File: config.mk
export PLATFORM = asap7
export DESIGN_NAME = uart_rx_ctrl
export DESIGN_NICKNAME = d
export VERILOG_FILES = /design/src/rtl/uart_rx_ctrl.sv
export SDC_FILE = /design/constraint.sdc
export NUM_CORES = 1
export LEC_CHECK = 0
export ABC_CLOCK_PERIOD_IN_PS = 240
export BUFFER_PORTS_ARGS = -buffer_cell BUFx3_ASAP7_75t_R
export CORE_MARGIN = 1
export CORE_UTILIZATION = 55
export CORNER = BC
export DETAILED_ROUTE_END_ITERATION = 8
export PLACE_DENSITY_LB_ADDON = 0.08
export SYNTH_ARGS = -nofsm -noshare
export SYNTH_HDL_FRONTEND = slang
export SYNTH_SLANG_ARGS = --single-unit
File: constraint.sdc
# times in ps, capacitances in fF
create_clock -name i_clk -period 240 [get_ports i_clk]
set_clock_uncertainty 10 [all_clocks]
set_input_delay 24 -clock i_clk [delete_from_list [all_inputs] [get_ports i_clk]]
set_output_delay 24 -clock i_clk [all_outputs]
set_load 2 [all_outputs]
File: src/rtl/uart_rx_ctrl.sv
// UART receive controller: 2-flop RX synchronizer, start/data/stop bit
// sequencer with mid-bit sampling, and a small receive FIFO drained over a
// VALID/READY handshake. Frame format is 8N1, LSB first, idle-high line.
module uart_rx_ctrl #(
   parameter int CLKS_PER_BIT = 200,
   parameter int FIFO_DEPTH   = 4
) (
   input  logic       i_clk,
   input  logic       i_rst,
   input  logic       i_rx,
   input  logic       i_en,
   output logic [7:0] o_data,
   output logic       o_valid,
   input  logic       i_ready,
   output logic       o_frame_err,
   output logic       o_overrun,
   output logic       o_busy
);

   localparam int TW = $clog2(CLKS_PER_BIT);
   localparam int AW = $clog2(FIFO_DEPTH);
   localparam logic [TW-1:0] HALF_M1 = TW'(CLKS_PER_BIT / 2 - 1);
   localparam logic [TW-1:0] FULL_M1 = TW'(CLKS_PER_BIT - 1);
   localparam logic [AW:0]   CNT_FULL = (AW + 1)'(FIFO_DEPTH);

   typedef enum logic [2:0] {
      S_IDLE,
      S_START,
      S_DATA,
      S_STOP,
      S_BREAK
   } state_t;

   // synchronizer, FSM and datapath registers
   logic          r_sync1, r_sync2;
   state_t        r_state, w_state_nxt;
   logic [TW-1:0] r_timer, w_timer_nxt;
   logic [2:0]    r_idx,   w_idx_nxt;
   logic [7:0]    r_shift, w_shift_nxt;
   logic          w_push, w_ferr;
   logic          r_ferr, r_ovr;

   // FIFO storage and bookkeeping
   logic [7:0]    r_mem [FIFO_DEPTH];
   logic [AW-1:0] r_wr_ptr, r_rd_ptr;
   logic [AW:0]   r_count;
   logic          w_rx_s, w_full, w_pop, w_wr_en;

   assign w_rx_s  = r_sync2;
   assign w_full  = (r_count == CNT_FULL);
   assign w_pop   = o_valid & i_ready;
   // a pop in the same cycle frees the slot, so a full FIFO still accepts
   assign w_wr_en = w_push & (~w_full | w_pop);

   // two-flop synchronizer for the asynchronous line; idles high
   always_ff @(posedge i_clk) begin
      if (i_rst) begin
         r_sync1 <= 1'b1;
         r_sync2 <= 1'b1;
      end else begin
         r_sync1 <= i_rx;
         r_sync2 <= r_sync1;
      end
   end

   // FSM state, bit timer, bit index and shift register
   always_ff @(posedge i_clk) begin
      if (i_rst) begin
         r_state <= S_IDLE;
         r_timer <= '0;
         r_idx   <= '0;
         r_shift <= '0;
      end else begin
         r_state <= w_state_nxt;
         r_timer <= w_timer_nxt;
         r_idx   <= w_idx_nxt;
         r_shift <= w_shift_nxt;
      end
   end

   // next-state: half-bit wait to centre on the start bit, then whole-bit steps
   always_comb begin
      w_state_nxt = r_state;
      w_timer_nxt = r_timer;
      w_idx_nxt   = r_idx;
      w_shift_nxt = r_shift;
      w_push      = 1'b0;
      w_ferr      = 1'b0;
      case (r_state)
         S_IDLE: begin
            if (i_en && !w_rx_s) begin
               w_state_nxt = S_START;
               w_timer_nxt = '0;
            end
         end
         S_START: begin
            if (r_timer == HALF_M1) begin
               w_timer_nxt = '0;
               w_idx_nxt   = '0;
               w_state_nxt = w_rx_s ? S_IDLE : S_DATA;
            end else begin
               w_timer_nxt = r_timer + 1'b1;
            end
         end
         S_DATA: begin
            if (r_timer == FULL_M1) begin
               w_timer_nxt          = '0;
               w_shift_nxt[r_idx]   = w_rx_s;
               if (r_idx == 3'd7) w_state_nxt = S_STOP;
               else               w_idx_nxt   = r_idx + 1'b1;
            end else begin
               w_timer_nxt = r_timer + 1'b1;
            end
         end
         S_STOP: begin
            if (r_timer == FULL_M1) begin
               w_timer_nxt = '0;
               if (w_rx_s) begin
                  w_push      = 1'b1;
                  w_state_nxt = S_IDLE;
               end else begin
                  w_ferr      = 1'b1;
                  w_state_nxt = S_BREAK;
               end
            end else begin
               w_timer_nxt = r_timer + 1'b1;
            end
         end
         S_BREAK: begin
            // a line held low must return high before a new start is seen
            if (w_rx_s) w_state_nxt = S_IDLE;
         end
         default: w_state_nxt = S_IDLE;
      endcase
   end

   // FIFO pointers, occupancy and the registered error pulses
   always_ff @(posedge i_clk) begin
      if (i_rst) begin
         r_wr_ptr <= '0;
         r_rd_ptr <= '0;
         r_count  <= '0;
         r_ferr   <= 1'b0;
         r_ovr    <= 1'b0;
      end else begin
         if (w_wr_en) r_wr_ptr <= r_wr_ptr + 1'b1;
         if (w_pop)   r_rd_ptr <= r_rd_ptr + 1'b1;
         case ({w_wr_en, w_pop})
            2'b10:   r_count <= r_count + 1'b1;
            2'b01:   r_count <= r_count - 1'b1;
            default: r_count <= r_count;
         endcase
         r_ferr <= w_ferr;
         r_ovr  <= w_push & w_full & ~w_pop;
      end
   end

   // FIFO storage; contents are never observed while empty, so no reset
   always_ff @(posedge i_clk) begin
      if (w_wr_en) r_mem[r_wr_ptr] <= r_shift;
   end

   assign o_valid     = (r_count != '0);
   assign o_data      = o_valid ? r_mem[r_rd_ptr] : 8'h00;
   assign o_frame_err = r_ferr;
   assign o_overrun   = r_ovr;
   assign o_busy      = (r_state != S_IDLE);

endmodule

==> impl_metrics.json <==
{
  "status": "completed",
  "cts_tree": "built",
  "worst_pin_slew_ps": 79.69,
  "finalCritPeriodShare": 0.9740,
  "clock_path_buffers": 2,
  "clk_pin_slew_ps": 26,
  "clkSinkCount": 67,
  "synth_top_area_frac": 0.3861,
  "rsz0062_at_grt": "no",
  "final_util": 0.6169,
  "ir_worst_vdd_mv": 4.174,
  "cellPowerDensity_nw_per_um2": 14370,
  "seq_area_frac_synth": 0.3861,
  "area_growth_pct": 10.11,
  "crit_type": "register to output pin",
  "port_buffers": 16,
  "fp.coreArea_um2": 90.32,
  "antenna_cells": 0,
  "leakagePower_nw": 39.98,
  "drc": 0,
  "grt_max_degree": 33,
  "synth_fp_nets": 405,
  "rr_worst_depth": 6,
  "crit_arrival_ps": 200,
  "die-area_um2": 134.4,
  "pre_cts_ws_ps": 6.309,
  "crit_family": "buffers and inverters",
  "m2_usage": 0.1713,
  "setup_tns_ps": 0,
  "final_nets": 437,
  "cp_max_fo": 32,
  "slowest_delay_ps": 39,
  "cts_setup_buffers": 0,
  "rows": 35,
  "slew_headroom": 0.7510,
  "clk_latency_ps": 47,
  "syn_avg_cell_area_um2": 0.1265,
  "drive_above_1_share": 0.3570,
  "finalHoldViolCount": 0,
  "drt-wirelength-per-cell_um": 1.702,
  "pin_count": 17,
  "dp_hpwl_um": 644.7,
  "synth_top_area_cell": "DFFHQNx1",
  "grt_overflow": 0,
  "route.final.wire_length_um": 863,
  "worst_path_max_delay_cell": "DFFHQNx1",
  "firstDrtPassIters": 3,
  "start_kind": "register",
  "via_per_inst": 6.588,
  "slew_violations": 0,
  "grt_pass1_wl_um": 1428,
  "cts-buffers-inserted": 9,
  "ys_top_cells_by_area": "DFFHQNx1 39%, NAND2x1 8.3%, OA21x2 7.3%, OA211x2 5.3%, AOI21x1 4.8%",
  "grt_pass1_vias": 3126,
  "cts_root_buffer": "BUFx2",
  "final_cell_mix": "66 x DFFHQNx1, 48 x NAND2x1, 45 x INVx1",
  "fillerInstances": 534,
  "vias": 3340,
  "grtUsageTotal": 0.08126,
  "required_ps": 206,
  "hold_path_depth": 4,
  "timing.final.ws_setup_ps": 6.241,
  "h-tree-depth": 3,
  "crit_path_cell_trace": "BUFx3 > NAND2x1 > OA211x2 > OA21x2 > BUFx3",
  "crit_cells": 5,
  "syn_area_um2": 50.61,
  "use_m3": 0.1762,
  "dieHeight_um": 11.59,
  "drv_cap": 0,
  "groute.layer.m4.usage": 0.02247,
  "synthCells": 400,
  "initial_utilization": 0.5603,
  "synthDistinctLibCells": 32,
  "path_common_cell": "BUFx3",
  "die_width_um": 11.59,
  "ys_ff_latch": 67,
  "ant_nets": 0,
  "totalPowerFinal_w": 0.0008007,
  "hp-class": "input port to register",
  "layout_commonest_cell": "DFFHQNx1",
  "fin_crit_ps": 233.8,
  "grt_busiest_layer": "M3",
  "max_freq_ghz": 4.278,
  "endpoint_kind": "output pin",
  "yosys_warnings": 1,
  "place.gp.congestion": 0.5306,
  "setup_viol": 0,
  "crit_buf_inv": 2,
  "drt-initial-drc-count": 71
}
==> per-stage QoR <==
step | hold WS (ps) | instances | instance area, um2
floorplan | 17.60 | 400 | 50.61
global placement | 20.70 | 483 | 53.70
finish | 8.823 | 507 | 55.72
detailed placement | 20.64 | 483 | 53.70
CTS | 7.993 | 507 | 55.64
global route | 6.986 | 507 | 55.72
==> worst paths after layout <==
path	startpoint	to	slack, ps
max	register	o_data[7]	6
min	i_en	r_timer[1]$_SDFFE_PP0P_	9
max reg2reg	r_timer[1]$_SDFFE_PP0P_	r_mem[1][3]$_DFFE_PP_	12
min reg2reg	r_sync1$_SDFF_PP1_	r_sync2$_SDFF_PP1_	21
==> kinds of logic (layout without fill, tap and decap cells) <==
group / after synthesis / in the layout / share of synthesized area
xor gates and xnor gates: 6 / 6 / 0.01901
AOI/OAI and AO/OA: 102 / 102 / 0.2190
and+or+nand+nor: 154 / 154 / 0.2907
buffers and inverters: 71 / 108 / 0.08528
DFF: 67 / 67 / 0.3861
==> where the power goes <==
group	internal, W	switching [W]
registers	0.000426	0.00000433
logic	0.0000523	0.0000603
clock network	0.0000931	0.000165
==> worst register-to-register path, stage delays in order (launching register included) <==
cell and delay, ps:
DFFHQNx1 44, OR4x1 27, OR5x1 35, OR3x1 26, OR3x1 42, BUFx3 26, AOI21x1 9
==> state kept, by name, indices dropped and copies added, names as in the netlist, 2 cells and up, named ones only <==
| register | flops |
|---|---|
| r_count | 3 |
| r_idx | 3 |
| r_wr_ptr | 2 |
| r_timer | 8 |
| r_state | 3 |
| r_shift | 8 |
| r_mem | 32 |
| r_rd_ptr | 2 |
==> cell type report <==
class | count | area, um2 | area share
Timing Repair Buffer | 46 | 3.966 | 0.07117
Clock inverter | 6 | 0.4666 | 0.008373
Clock buffer | 10 | 0.8894 | 0.01596
Tap cell | 70 | 2.041 | 0.03663
Sequential cell | 67 | 19.55 | 0.3509
Inverter | 46 | 2.041 | 0.03663
Multi-Input combinational cell | 262 | 26.77 | 0.4804
==> cell usage after synthesis (all sizes together) <==
master / instances
XOR2: 1
XNOR2: 5
OA21: 36
AND3: 24
AO32: 2
DFFHQN: 67
OA211: 23
OAI21: 4
INV: 46
NOR2: 14
OR2: 3
NAND3: 1
OR5: 7
NAND2: 48
AOI211: 2
BUF: 25
NOR3: 2
AND4: 7
AND5: 1
AOI21: 21
OR3: 22
OR4: 5
AND2: 20
AO21: 14
==> metal layers <==
metal  routed length (um)  share of wire
M7                      0              0
M6                      0              0
M5                     17          0.020
M4                     39          0.045
M3                    454           0.53
M2                    351           0.41
==> repair_timing <==
action                                  in CTS  in global routing
hold buffers                                 8                  0
hold endpoints to repair                    13                  0
endpoints found under the setup margin       0                 14
resized for setup                            0                  3
Note: power is estimated with default switching activity, not from simulation.
